### config.mk
export PLATFORM = ihp-sg13g2
export DESIGN_NAME = pemstat_counters
export DESIGN_NICKNAME = d
export VERILOG_FILES = /design/src/rtl/pemstat_counters.sv
export SDC_FILE = /design/constraint.sdc
export NUM_CORES = 2
export LEC_CHECK = 0
export BUFFER_PORTS_ARGS = -buffer_cell sg13g2_buf_2
export CORE_MARGIN = 20
export CORE_UTILIZATION = 25
export DETAILED_ROUTE_END_ITERATION = 7
export PLACE_DENSITY = 0.51
export SETUP_SLACK_MARGIN = 0.2
export SYNTH_ARGS = -nofsm -noshare
export SYNTH_HDL_FRONTEND = slang
export SYNTH_SLANG_ARGS = --single-unit
export TNS_END_PERCENT = 100
### constraint.sdc
create_clock -name CORETSE_AHBo1Oi -period 4.9 [get_ports CORETSE_AHBo1Oi]
set_input_delay 0.98 -clock CORETSE_AHBo1Oi [delete_from_list [all_inputs] [get_ports CORETSE_AHBo1Oi]]
set_output_delay 0.98 -clock CORETSE_AHBo1Oi [all_outputs]
set_load 0.03 [all_outputs]
### src/rtl/pemstat_counters.sv
// Statistics counter bank: 44 event counters plus RX/TX byte counters with
// sticky wrap-carry flags, a masked interrupt and a small host register port.
module pemstat_counters #(
    parameter int CNT_W     = 18,
    parameter int BYTE_W    = 32,
    parameter int CLR_ON_RD = 0
) (
    input  logic        CORETSE_AHBo1Oi,
    input  logic        CORETSE_AHBi1Oi,
    input  logic [43:0] stat_inc_i,
    input  logic [15:0] stat_len_i,
    input  logic        clr_all_i,
    input  logic [5:0]  host_addr_i,
    input  logic        host_rd_i,
    input  logic        host_wr_i,
    input  logic [31:0] host_wdata_i,
    output logic [31:0] host_rdata_o,
    output logic        host_ack_o,
    output logic        stat_irq_o
);

    localparam int   NCNT = 44;
    localparam logic COR  = (CLR_ON_RD != 0);

    logic [CNT_W-1:0]  r_cnt [NCNT];
    logic [BYTE_W-1:0] r_rx_bytes;
    logic [BYTE_W-1:0] r_tx_bytes;
    logic [45:0]       r_carry;
    logic [45:0]       r_mask;
    logic [31:0]       r_rdata;
    logic              r_ack;
    logic              r_irq;

    logic [CNT_W-1:0]  w_cnt_nxt [NCNT];
    logic [43:0]       w_cnt_set;
    logic [1:0]        w_byte_set;
    logic [45:0]       w_carry_clr;
    logic [45:0]       w_carry_nxt;
    logic [45:0]       w_mask_nxt;
    logic [BYTE_W-1:0] w_rx_nxt;
    logic [BYTE_W-1:0] w_tx_nxt;
    logic [BYTE_W:0]   w_rx_sum;
    logic [BYTE_W:0]   w_tx_sum;
    logic [BYTE_W-1:0] w_len;
    logic [31:0]       w_rd_data;
    logic              w_wr;
    logic              w_rx_add;
    logic              w_tx_add;
    logic              w_cor_rx;
    logic              w_cor_tx;

    // A simultaneous read wins; the write is dropped.
    assign w_wr     = host_wr_i & ~host_rd_i;
    // When RX and TX frame bits coincide the length belongs to TX only.
    assign w_tx_add = stat_inc_i[24];
    assign w_rx_add = stat_inc_i[7] & ~stat_inc_i[24];
    assign w_len    = BYTE_W'(stat_len_i);
    assign w_rx_sum = {1'b0, r_rx_bytes} + {1'b0, w_len};
    assign w_tx_sum = {1'b0, r_tx_bytes} + {1'b0, w_len};
    assign w_cor_rx = COR & host_rd_i & (host_addr_i == 6'd44);
    assign w_cor_tx = COR & host_rd_i & (host_addr_i == 6'd45);

    // Host read mux over the pre-update register values.
    always_comb begin
        w_rd_data = 32'd0;
        if (host_addr_i < 6'd44) begin
            w_rd_data[CNT_W-1:0] = r_cnt[host_addr_i];
        end else begin
            case (host_addr_i)
                6'd44:   w_rd_data[BYTE_W-1:0] = r_rx_bytes;
                6'd45:   w_rd_data[BYTE_W-1:0] = r_tx_bytes;
                6'd46:   w_rd_data = r_carry[31:0];
                6'd47:   w_rd_data[13:0] = r_carry[45:32];
                6'd48:   w_rd_data = r_mask[31:0];
                6'd49:   w_rd_data[13:0] = r_mask[45:32];
                default: w_rd_data = 32'd0;
            endcase
        end
    end

    // Event counter next state; a clear-on-read keeps a same-cycle increment.
    always_comb begin
        w_cnt_set = 44'd0;
        for (int n = 0; n < NCNT; n++) begin
            w_cnt_nxt[n] = r_cnt[n];
            if (COR && host_rd_i && (host_addr_i == 6'(n))) begin
                w_cnt_nxt[n] = stat_inc_i[n] ? CNT_W'(1'b1) : {CNT_W{1'b0}};
            end else if (stat_inc_i[n]) begin
                w_cnt_nxt[n] = r_cnt[n] + CNT_W'(1'b1);
                w_cnt_set[n] = (r_cnt[n] == {CNT_W{1'b1}});
            end else begin
                w_cnt_nxt[n] = r_cnt[n];
            end
        end
    end

    // Byte counter next state and wrap detection.
    always_comb begin
        w_byte_set = 2'b00;
        w_rx_nxt   = r_rx_bytes;
        w_tx_nxt   = r_tx_bytes;
        if (w_cor_rx) begin
            w_rx_nxt = w_rx_add ? w_len : {BYTE_W{1'b0}};
        end else if (w_rx_add) begin
            w_rx_nxt      = w_rx_sum[BYTE_W-1:0];
            w_byte_set[0] = w_rx_sum[BYTE_W];
        end else begin
            w_rx_nxt = r_rx_bytes;
        end
        if (w_cor_tx) begin
            w_tx_nxt = w_tx_add ? w_len : {BYTE_W{1'b0}};
        end else if (w_tx_add) begin
            w_tx_nxt      = w_tx_sum[BYTE_W-1:0];
            w_byte_set[1] = w_tx_sum[BYTE_W];
        end else begin
            w_tx_nxt = r_tx_bytes;
        end
    end

    // Host writes: W1C on carries, mask load; new carry sets override the clear.
    always_comb begin
        w_carry_clr = 46'd0;
        w_mask_nxt  = r_mask;
        if (w_wr) begin
            case (host_addr_i)
                6'd46:   w_carry_clr[31:0]  = host_wdata_i;
                6'd47:   w_carry_clr[45:32] = host_wdata_i[13:0];
                6'd48:   w_mask_nxt[31:0]   = host_wdata_i;
                6'd49:   w_mask_nxt[45:32]  = host_wdata_i[13:0];
                default: w_carry_clr = 46'd0;
            endcase
        end else begin
            w_carry_clr = 46'd0;
        end
        w_carry_nxt = (r_carry & ~w_carry_clr) | {w_byte_set, w_cnt_set};
    end

    // State registers; clr_all_i dominates every counter/carry update.
    always_ff @(posedge CORETSE_AHBo1Oi) begin
        if (CORETSE_AHBi1Oi) begin
            for (int n = 0; n < NCNT; n++) begin
                r_cnt[n] <= {CNT_W{1'b0}};
            end
            r_rx_bytes <= {BYTE_W{1'b0}};
            r_tx_bytes <= {BYTE_W{1'b0}};
            r_carry    <= 46'd0;
            r_mask     <= {46{1'b1}};
            r_rdata    <= 32'd0;
            r_ack      <= 1'b0;
            r_irq      <= 1'b0;
        end else begin
            r_ack <= host_rd_i | host_wr_i;
            if (host_rd_i) begin
                r_rdata <= w_rd_data;
            end
            r_irq  <= |(r_carry & ~r_mask);
            r_mask <= w_mask_nxt;
            if (clr_all_i) begin
                for (int n = 0; n < NCNT; n++) begin
                    r_cnt[n] <= {CNT_W{1'b0}};
                end
                r_rx_bytes <= {BYTE_W{1'b0}};
                r_tx_bytes <= {BYTE_W{1'b0}};
                r_carry    <= 46'd0;
            end else begin
                for (int n = 0; n < NCNT; n++) begin
                    r_cnt[n] <= w_cnt_nxt[n];
                end
                r_rx_bytes <= w_rx_nxt;
                r_tx_bytes <= w_tx_nxt;
                r_carry    <= w_carry_nxt;
            end
        end
    end

    assign host_rdata_o = r_rdata;
    assign host_ack_o   = r_ack;
    assign stat_irq_o   = r_irq;

endmodule

### ihp-sg13g2_excerpts/config.mk
# From ihp-sg13g2/config.mk (excerpt)
# The design's config.mk overrides what is set with ?=.
export DONT_USE_CELLS += \
sg13g2_lgcp_1 \
sg13g2_sighold \
sg13g2_slgcp_1 \
sg13g2_dfrbp_2
export CORE_MARGIN ?= 17.5
export PLACE_DENSITY ?= 0.65
export MIN_ROUTING_LAYER    ?= Metal2
export MAX_ROUTING_LAYER    ?= Metal5
### ihp-sg13g2_excerpts/tech.lef
# From ihp-sg13g2/lef/sg13g2_tech.lef (excerpt)
LAYER Metal1
  TYPE ROUTING ;
  DIRECTION HORIZONTAL ;
  PITCH 0.42 ;
  WIDTH 0.16 ;
END Metal1
LAYER Metal2
  TYPE ROUTING ;
  DIRECTION VERTICAL ;
  PITCH 0.48 ;
  WIDTH 0.20 ;
END Metal2
LAYER Metal3
  TYPE ROUTING ;
  DIRECTION HORIZONTAL ;
  PITCH 0.42 ;
  WIDTH 0.20 ;
END Metal3
LAYER Metal4
  TYPE ROUTING ;
  DIRECTION VERTICAL ;
  PITCH 0.48 ;
  WIDTH 0.20 ;
END Metal4
LAYER Metal5
  TYPE ROUTING ;
  DIRECTION HORIZONTAL ;
  PITCH 0.42 ;
  WIDTH 0.20 ;
END Metal5
# From ihp-sg13g2/lef/sg13g2_stdcell.lef (excerpt)
SITE CoreSite
  CLASS CORE ;
  SIZE 0.48 BY 3.78 ;
END CoreSite
### ihp-sg13g2_excerpts/setRC.tcl
# From ihp-sg13g2/setRC.tcl (excerpt)
# Resistance in kohm and capacitance in pF, per um of wire. Final timing uses extracted values instead.
set_layer_rc -layer Metal2 -resistance 2.53519E-03 -capacitance 1.69121E-04
set_layer_rc -layer Metal3 -resistance 1.54329E-03 -capacitance 1.82832E-04
set_layer_rc -layer Metal4 -resistance 6.31424E-04 -capacitance 1.66454E-04
set_layer_rc -layer Metal5 -resistance 6.84051E-04 -capacitance 8.57431E-05
set_wire_rc -signal -resistance 2.07259E-03 -capacitance 1.73072E-04
set_wire_rc -clock -resistance 2.48603E-03 -capacitance 1.44812E-04
### ihp-sg13g2_excerpts/cells.lib
/* Parts of the Liberty data used for synthesis and timing (excerpt, values as in the source). It
   holds, for a selection of cell families, the type with the most total area after synthesis. Some
   cells of the worst setup path after synthesis are included. Some of that path's arcs have their
   delay table, with only the index points near the path's slews and loads. Everything else is left
   out. */
/* ihp-sg13g2/lib/sg13g2_stdcell_typ_1p20V_25C.lib */
library (sg13g2_stdcell_typ_1p20V_25C) {
  delay_model : table_lookup;
  capacitive_load_unit (1,pf);
  leakage_power_unit : "1pW";
  time_unit : "1ns";
  voltage_unit : "1V";
  nom_temperature : 25;
  nom_voltage : 1.2;
  operating_conditions (sg13g2_stdcell_typ_1p20V_25C) {
    process : 1;
    temperature : 25;
    voltage : 1.2;
  }
  lu_table_template (TIMING_DELAY_7x7ds1) {
    variable_1 : input_net_transition;
    variable_2 : total_output_net_capacitance;
  }
  cell (sg13g2_and3_1) {
    area : 12.7008;
    pin (X) {
      direction : "output";
      function : "(A*B*C)";
      timing () {
        related_pin : "C";
        timing_sense : positive_unate;
        timing_type : combinational;
        cell_rise (TIMING_DELAY_7x7ds1) {
          index_1 ("0.0186, 0.0966, 0.174");
          index_2 ("0.001, 0.0234");
          values ( \
            "0.102966, 0.178324", \
            "0.132, 0.208011", \
            "0.152779, 0.230248" \
          );
        }
      }
    }
    pin (A) {
      direction : "input";
      capacitance : 0.00253572;
      rise_capacitance : 0.0025286;
      fall_capacitance : 0.00254283;
    }
    pin (B) {
      direction : "input";
      capacitance : 0.00251441;
      rise_capacitance : 0.00255653;
      fall_capacitance : 0.00247229;
    }
    pin (C) {
      direction : "input";
      capacitance : 0.00252248;
      rise_capacitance : 0.00257661;
      fall_capacitance : 0.00246835;
    }
  }
  cell (sg13g2_buf_2) {
    area : 9.072;
    pin (X) {
      direction : "output";
      function : "A";
      timing () {
        related_pin : "A";
        timing_sense : positive_unate;
        timing_type : combinational;
        cell_rise (TIMING_DELAY_7x7ds1) {
          index_1 ("0.0186, 0.0966");
          index_2 ("0.001, 0.0468");
          values ( \
            "0.0560683, 0.126202", \
            "0.0935084, 0.164723" \
          );
        }
      }
    }
    pin (A) {
      direction : "input";
      capacitance : 0.00261926;
      rise_capacitance : 0.002663;
      fall_capacitance : 0.00257552;
    }
  }
  cell (sg13g2_dfrbpq_1) {
    area : 48.9888;
    cell_leakage_power : 510.516;
    pin (Q) {
      direction : "output";
      function : "IQ";
    }
    pin (CLK) {
      direction : "input";
      capacitance : 0.00276968;
      rise_capacitance : 0.00296935;
      fall_capacitance : 0.00253673;
    }
    pin (D) {
      direction : "input";
      capacitance : 0.00141962;
      rise_capacitance : 0.00140953;
      fall_capacitance : 0.00142972;
    }
    pin (RESET_B) {
      direction : "input";
      capacitance : 0.00508666;
      rise_capacitance : 0.00509659;
      fall_capacitance : 0.00507838;
    }
    ff (IQ,IQN) {
      clear : "RESET_B'";
      clocked_on : "CLK";
      next_state : "D";
    }
  }
  cell (sg13g2_mux4_1) {
    area : 38.1024;
    cell_leakage_power : 464.975;
    pin (X) {
      direction : "output";
      function : "(A0*(!S0*!S1))+(A1*(S0*!S1))+(A2*(!S0*S1))+(A3*(S0*S1))";
    }
    pin (A0) {
      direction : "input";
      capacitance : 0.0027824;
      rise_capacitance : 0.00282588;
      fall_capacitance : 0.00273892;
    }
    pin (A1) {
      direction : "input";
      capacitance : 0.00275974;
      rise_capacitance : 0.00280055;
      fall_capacitance : 0.00271894;
    }
    pin (A2) {
      direction : "input";
      capacitance : 0.00278105;
      rise_capacitance : 0.0028228;
      fall_capacitance : 0.0027393;
    }
    pin (A3) {
      direction : "input";
      capacitance : 0.00284281;
      rise_capacitance : 0.00288339;
      fall_capacitance : 0.00280222;
    }
    pin (S0) {
      direction : "input";
      capacitance : 0.00824878;
      rise_capacitance : 0.00983066;
      fall_capacitance : 0.0066669;
    }
    pin (S1) {
      direction : "input";
      capacitance : 0.00501805;
      rise_capacitance : 0.0050733;
      fall_capacitance : 0.0049628;
    }
  }
  cell (sg13g2_nand2_1) {
    area : 7.2576;
    pin (Y) {
      direction : "output";
      function : "!(A*B)";
      timing () {
        related_pin : "B";
        timing_sense : negative_unate;
        timing_type : combinational;
        cell_fall (TIMING_DELAY_7x7ds1) {
          index_1 ("0.0186, 0.0966");
          index_2 ("0.001, 0.0234, 0.039");
          values ( \
            "0.0350609, 0.128175, 0.191859", \
            "0.0596944, 0.16506, 0.229528" \
          );
        }
      }
    }
    pin (A) {
      direction : "input";
      capacitance : 0.00288593;
      rise_capacitance : 0.00292764;
      fall_capacitance : 0.00284422;
    }
    pin (B) {
      direction : "input";
      capacitance : 0.00297812;
      rise_capacitance : 0.00309603;
      fall_capacitance : 0.0028602;
    }
  }
  cell (sg13g2_nor2_1) {
    area : 7.2576;
    cell_leakage_power : 82.9235;
    pin (Y) {
      direction : "output";
      function : "!(A+B)";
      timing () {
        related_pin : "B";
        timing_sense : negative_unate;
        timing_type : combinational;
        cell_rise (TIMING_DELAY_7x7ds1) {
          index_1 ("0.0186, 0.0966");
          index_2 ("0.001, 0.0234, 0.039");
          values ( \
            "0.0354437, 0.167884, 0.257977", \
            "0.0583183, 0.203188, 0.293381" \
          );
        }
      }
    }
    pin (A) {
      direction : "input";
      capacitance : 0.00304068;
      rise_capacitance : 0.00301218;
      fall_capacitance : 0.00306918;
    }
    pin (B) {
      direction : "input";
      capacitance : 0.00291906;
      rise_capacitance : 0.00299277;
      fall_capacitance : 0.00284534;
    }
  }
}
* Word level (Yosys, flattened, before mapping) *
Memories as Yosys holds them, arrays and structs flattened.
Cells that the tools add are included.

operators by class
  add/sub/neg operators = 46
  order comparisons = 1
  equality and inequality tests = 50
  muxes and demuxes = 193
  bitwise logic cells = 98
  reductions and logical operators = 4

operators by type and width
  cell                     number
  $mux W18                 133
  $add A18 B1 Y18 const B  44
  $eq A18 B18 Y1 const B   44
  $and A46 B46 Y46         2
  $not A46 Y46             2
  $or A1 B1 Y1             89
  $pmux W14 S6             1
  $pmux W18 S4             1
  $add A32 B16 Y33         2
  $mux W1                  54
  $mux W46                 1
  $or A46 B46 Y46          1
  $reduce_or A46 Y1        1
  $eq A6 B6 Y1 const B     6
  $mux W32                 1
  $mux W14                 2
  $lt A6 B6 Y1 const B     1
  $reduce_and A2 Y1        2
  $and A1 B1 Y1            2
  $not A1 Y1               2
  $reduce_or A2 Y1         1

storage, ports and cells
  register bits = 190
  bits in writable memories = 792
  input bits = 103
  output and inout port bits = 34
  memories kept = 1

memories
  memory  words  width  rd ports  clocked after Yosys merged registers in  write ports  RTL line  text
  r_cnt   44     18     45        0                                        44           25        logic [CNT_W-1:0] r_cnt [NCNT];

* Logic depth before layout (Yosys ltp) *
  depth after elaboration = 6
  mapped depth = 15
  mapped depth without buffers = 9

* Least setup slack after synthesis *
No wires, ideal clock.

  path kind = input to register
  start point = input stat_inc_i[7]
  end point = memory r_cnt[7][17]
  arrival = 2453 ps
  slack = 2324 ps
  stages on the path = 15
  path buffers = 6
  cell sequence = buf_2 > and4_1 > buf_2 > and3_1 > buf_2 > and4_1 > buf_2 > and4_1 > and2_1 > buf_4 > and2_1 > buf_1 > nand2_1 > xor2_1 > nor2_1

RTL lines
  element             RTL line  text
  start: declaration  10        input logic [43:0] stat_inc_i,
  end: declaration    25

* Worst setup path after layout *
  start point = input host_addr_i[1]
  end point = register r_rdata[2], in the netlist host_rdata_o[2]

between the ends
  cells in the longest elaborated chain, start to end = 3
  elaborated cells on any way between the ends = 10
  classes of those cells = 1 x order compare; 6 x eq/ne; 2 x mux; 1 x memory

ends and longest elaborated chain
  element                                                  RTL line  text
  start: declaration                                       13        input logic [5:0] host_addr_i,
  branches (longest 2 deep; another with $mem_v2 Z44 W18)  --
  $mux W18 *                                               66        if (host_addr_i < 6'd44) begin
  end signal: assignment                                   154       r_rdata <= w_rd_data;
  end: declaration                                         30        logic [31:0] r_rdata;

Every way passes the cells marked *.
A chain may end at the register's enable or synchronous reset.

* Cells and area after synthesis, for the excerpt's cell types *
cells by type
  cell type         number  total area (µm²)
  dfrbpq_1          982     48107.0
  mux4_1            236     8992.2
  nor2_1            934     6778.6
  buf_2             333     3021.0
  nand2_1           400     2903.0
  and3_1            77      978.0
  other types (33)  2977    31991.3
  total             5939    102771.0

* Worst setup path after synthesis, arc by arc *
No wires, ideal clock.

start of the path
  path kind = input to register
  input arrival = 0.9800 ns

arc by arc
  cell type  pins    transitions   slew at the input (ns)  fanout  load capacitance (pF)  arc delay (ns)
  buf_2      A to X  rise to rise  0.0000                  6       0.0192                 0.0750
  and4_1     D to X  rise to rise  0.0499                  1       0.0027                 0.1570
  buf_2      A to X  rise to rise  0.0378                  3       0.0108                 0.0803
  and3_1     C to X  rise to rise  0.0347                  1       0.0027                 0.1146
  buf_2      A to X  rise to rise  0.0318                  4       0.0139                 0.0822
  and4_1     D to X  rise to rise  0.0404                  1       0.0027                 0.1536
  buf_2      A to X  rise to rise  0.0381                  4       0.0139                 0.0852
  and4_1     D to X  rise to rise  0.0406                  2       0.0077                 0.1724
  and2_1     B to X  rise to rise  0.0572                  1       0.0039                 0.0950
  buf_4      A to X  rise to rise  0.0309                  5       0.0170                 0.0905
  and2_1     A to X  rise to rise  0.0348                  1       0.0023                 0.0770
  buf_1      A to X  rise to rise  0.0243                  3       0.0113                 0.0823
  nand2_1    B to Y  rise to fall  0.0558                  1       0.0050                 0.0647
  xor2_1     B to X  fall to fall  0.0496                  1       0.0028                 0.0984
  nor2_1     B to Y  fall to rise  0.0435                  1       0.0014                 0.0452

end of the path
  arrival = 2.4535 ns
  required time = 4.7778 ns
  slack = 2.3243 ns

==> summary.txt <==
Run status
  • Status: finished, violations left
  • Failing checks: max-fanout violations

Critical path
  • FF-to-FF setup slack: 2.63 ns
  • CP endpoint kind: flip-flop
  • Crit path DAT: 3.17 ns
  • CP Data Required Time: 5.19 ns
  • Critical path type: in2reg
  • Worst-path fanout max: 8
  • Largest delay share family, worst path: buffers and inverters
  • Worst path slowest cell: mux4_1
  • R2R depth: 10
  • Worst R2R Start: r_rx_bytes[1]$_SDFFE_PP0P_
  • Cell mode on critical path: buf_2
  • Critical Path Source Type: input port
  • CP Cell Sequence: buf_2 -> buf_2 -> buf_2 -> buf_2 -> buf_1 -> buf_1 -> mux4_1 -> mux4_1 -> mux2_1 -> a221oi_1 -> nor3_1
  • Crit path buf inv count: 6
  • Capturing point of the worst reg2reg path: r_rx_bytes[22]$_SDFFE_PP0P_
  • Worst setup startpoint: host_addr_i[1]
  • CP max stage delay: 0.27 ns
  • WP depth: 11
  • Worst setup path endpoint: host_rdata_o[2]$_SDFFE_PP0P_

Detailed routing
  • Metal3 WL: 96100 µm
  • Top Layer Used: Metal5
  • Detailed Routing Iterations Pass 1: 5
  • DRC errors left: 0
  • Drt wl/cell: approximately 33 µm
  • Antenna Nets Post-Route: 0
  • WL final: 212000 µm
  • Wl on Metal2: 111000 µm
  • 1st-iter DRT viols: 1608
  • WL Metal4: between 4000 and 5000 µm
  • Via/cell ratio: 5.87
  • Vias: 38.1k

Clocking
  • Root buf cell: buf_16
  • CTS clk-pin slew, worst paths: 0.02 ns
  • CTS hold repair buffers: 0
  • Worst skew pair latency: ~0.44 ns
  • Post-CTS Setup Bufs: 0
  • Sink Count: 982
  • TritonCTS Buffers: 172
  • Post_cts resized: 0
  • Max H-tree Level: 5
  • Max Buffers Root-to-Sink: 4
  • CTS tree: done

Timing
  • Worst clock skew: between 0.03 and 0.04 ns
  • Final hold violations: 0
  • Final setup violation count: 0
  • Slew HR: just under 80%
  • Max-fanout violation count: 1
  • Slew of the pin with the lowest slew margin: 0.547 ns
  • TNS Setup: 0 ns
  • RSZ-0062 raised after global routing: no
  • Final worst path period share: 58.8%
  • Final Max Tran Viols: 0
  • Tmin final: 2.88 ns
  • Max Fclk: 0.347 GHz

GRT
  • Largest net degree at the start of global routing: 17
  • First-pass GRT wire length: ~310000 µm
  • Grt total ovfl: 0
  • Tot GR Track Use: 5.80%
  • Number of global-route vias before repair: ~40k
  • Antenna violations before repair: 17

Cells and area
  • Area of the multi-input gates: about 0.045 mm²
  • Share of layout cells above drive strength 1: 5.10%
  • Final instance area: 0.113 mm²
  • Area Overhead vs Synth: 9.71%
  • Storage cell area: 0.0481 mm²
  • Most frequent cells in the layout: dfrbpq_1 (982), tiehi (982), nor2_1 (934)
  • # fillers: approximately 27k
  • Fin nets: approximately 6.6k

Power
  • Max IR drop VDD: 7.31 mV
  • P_leak: ~19000 nW
  • Power Density: 174 mW/mm²

Hold path
  • Hold WC Path Type: reg2reg

Synthesis
  • Top FF cell, synth: dfrbpq_1
  • Syn Area/Cell: 17.3 µm²
  • Cells after Synth: 5939
  • Post-synthesis sequential area ratio: a little under half
  • Cell variety after synth: 39
  • Synth Warn #: 21
  • Yosys reg bits: 982
  • Cell area after synthesis: 0.103 mm²

Run
  • Max-cap violations: 0

Placed design
  • DP Wirelength: 172000 µm
  • PortBufs: 136
  • Cell Area, Placed: 0.105 mm²
  • Routability Congestion: 0.476

Floorplanning
  • Die Y: 681 µm
  • I/O Pins: ~140
  • Die W: 681 µm
  • Starting Density: 25.3%
  • Die area: between 0.4 and 0.5 mm²
  • Tapcells: 0
  • Area of the core: between 0.4 and 0.5 mm²
  • # rows: between 150 and 200
==> registers in the layout (all words and copies together), names as in the netlist <==
register,count
host_rdata_o,32
r_carry,46
r_mask,46
host_ack_o,1
r_rx_bytes,32
stat_irq_o,1
r_cnt,792
r_tx_bytes,32
==> kinds of logic after synthesis <==
kind of cell    Yosys count  synth area share [%]
flops                   982                  46.8
buf+inv                1183                  9.19
simple gates           2266                  19.0
xor+xnor                816                  11.5
other cells               1               0.00706
compound gates          424                  4.18
mux                     267                  9.30
==> worst min path at each step <==
stage	startpoint	cells past startpoint	to	slack, ns
after floorplan	r_tx_bytes[31]$_SDFFE_PP0P_	2	r_carry[45]$_SDFF_PP0_	0.27
after global placement	r_cnt[7][15]$_SDFFCE_PN0P_	2	r_cnt[7][15]$_SDFFCE_PN0P_	0.30
after detailed placement	host_rdata_o[24]$_SDFFE_PP0P_	2	host_rdata_o[24]$_SDFFE_PP0P_	0.30
after CTS	host_rdata_o[24]$_SDFFE_PP0P_	2	host_rdata_o[24]$_SDFFE_PP0P_	0.31
after global routing	r_cnt[35][17]$_SDFFCE_PP0P_	2	r_carry[35]$_SDFF_PP0_	0.23
final	host_rdata_o[27]$_SDFFE_PP0P_	2	host_rdata_o[27]$_SDFFE_PP0P_	0.31
==> report_power, final <==
group	total (W)	internal [W]	switching, W
combinational	0.000761	0.000333	0.000427
sequential	0.0109	0.0109	0.0000443
clock	0.00791	0.00526	0.00263
==> metal layers <==
metal	track usage, %	up-vias
Metal2	13.7	17200
Metal4	0.157	16
Metal3	9.68	507
Metal1	-	20400
Metal5	0	-
==> synth_stat cells, types with 2 or more instances <==
cell | instances | area share, %
xor2_1 | 454 | 6.4
nor3_2 | 2 | 0.032
xnor2_1 | 362 | 5.1
buf_4 | 22 | 0.31
nand3_1 | 269 | 2.4
nand3b_1 | 12 | 0.15
a21oi_1 | 141 | 1.2
nand2b_1 | 60 | 0.53
dfrbpq_1 | 982 | 47
or2_1 | 54 | 0.48
a21o_1 | 8 | 0.099
buf_8 | 13 | 0.30
nor4_2 | 2 | 0.042
buf_1 | 703 | 5.0
nor4_1 | 13 | 0.14
inv_1 | 109 | 0.58
nor3_1 | 51 | 0.45
buf_2 | 333 | 2.9
o21ai_1 | 162 | 1.4
or4_1 | 2 | 0.028
mux4_1 | 236 | 8.7
a22oi_1 | 54 | 0.57
and2_1 | 136 | 1.2
or3_1 | 5 | 0.062
nand2_1 | 400 | 2.8
mux2_1 | 31 | 0.55
and3_1 | 77 | 0.95
buf_16 | 2 | 0.088
nor2_1 | 934 | 6.6
and4_1 | 153 | 2.2
nor2b_1 | 24 | 0.21
nand4_1 | 69 | 0.73
a21oi_2 | 2 | 0.028
a221oi_1 | 57 | 0.81
==> cell type report <==
class,instances,area share (%)
antenna,2,0.00966
inverter,109,0.526
tie,982,6.32
clock inverter,2,0.00966
timing repair buffer,468,3.25
multi-input combinational,3773,40.1
clock buffer,177,7.12
sequential,982,42.7
==> stage by stage <==
| stage | total power [W] | utilization (%) | instances | setup WS [ns] | hold WS (ns) |
|---|---|---|---|---|---|
| 2_1_floorplan | 0.0116 | - | 6920 | 2.32 | 0.273 |
| 3_3_place_gp | 0.0117 | 25.7 | 6314 | 1.59 | 0.298 |
| 3_5_place_dp | 0.0118 | 25.7 | 6314 | 1.52 | 0.300 |
| 4_1_cts | 0.0197 | 27.7 | 6493 | 2.09 | 0.307 |
| 5_1_grt | 0.0201 | 27.7 | 6495 | 1.96 | 0.231 |
| 6_report | 0.0196 | 27.7 | 6495 | 2.02 | 0.311 |
==> worst min-delay path, cell delays in order (launching register included) <==
cell and delay (ns):
dfrbpq_1 0.17, nor2_1 0.06, nor3_1 0.05
No activity file was read; power rests on OpenSTA's default activity.
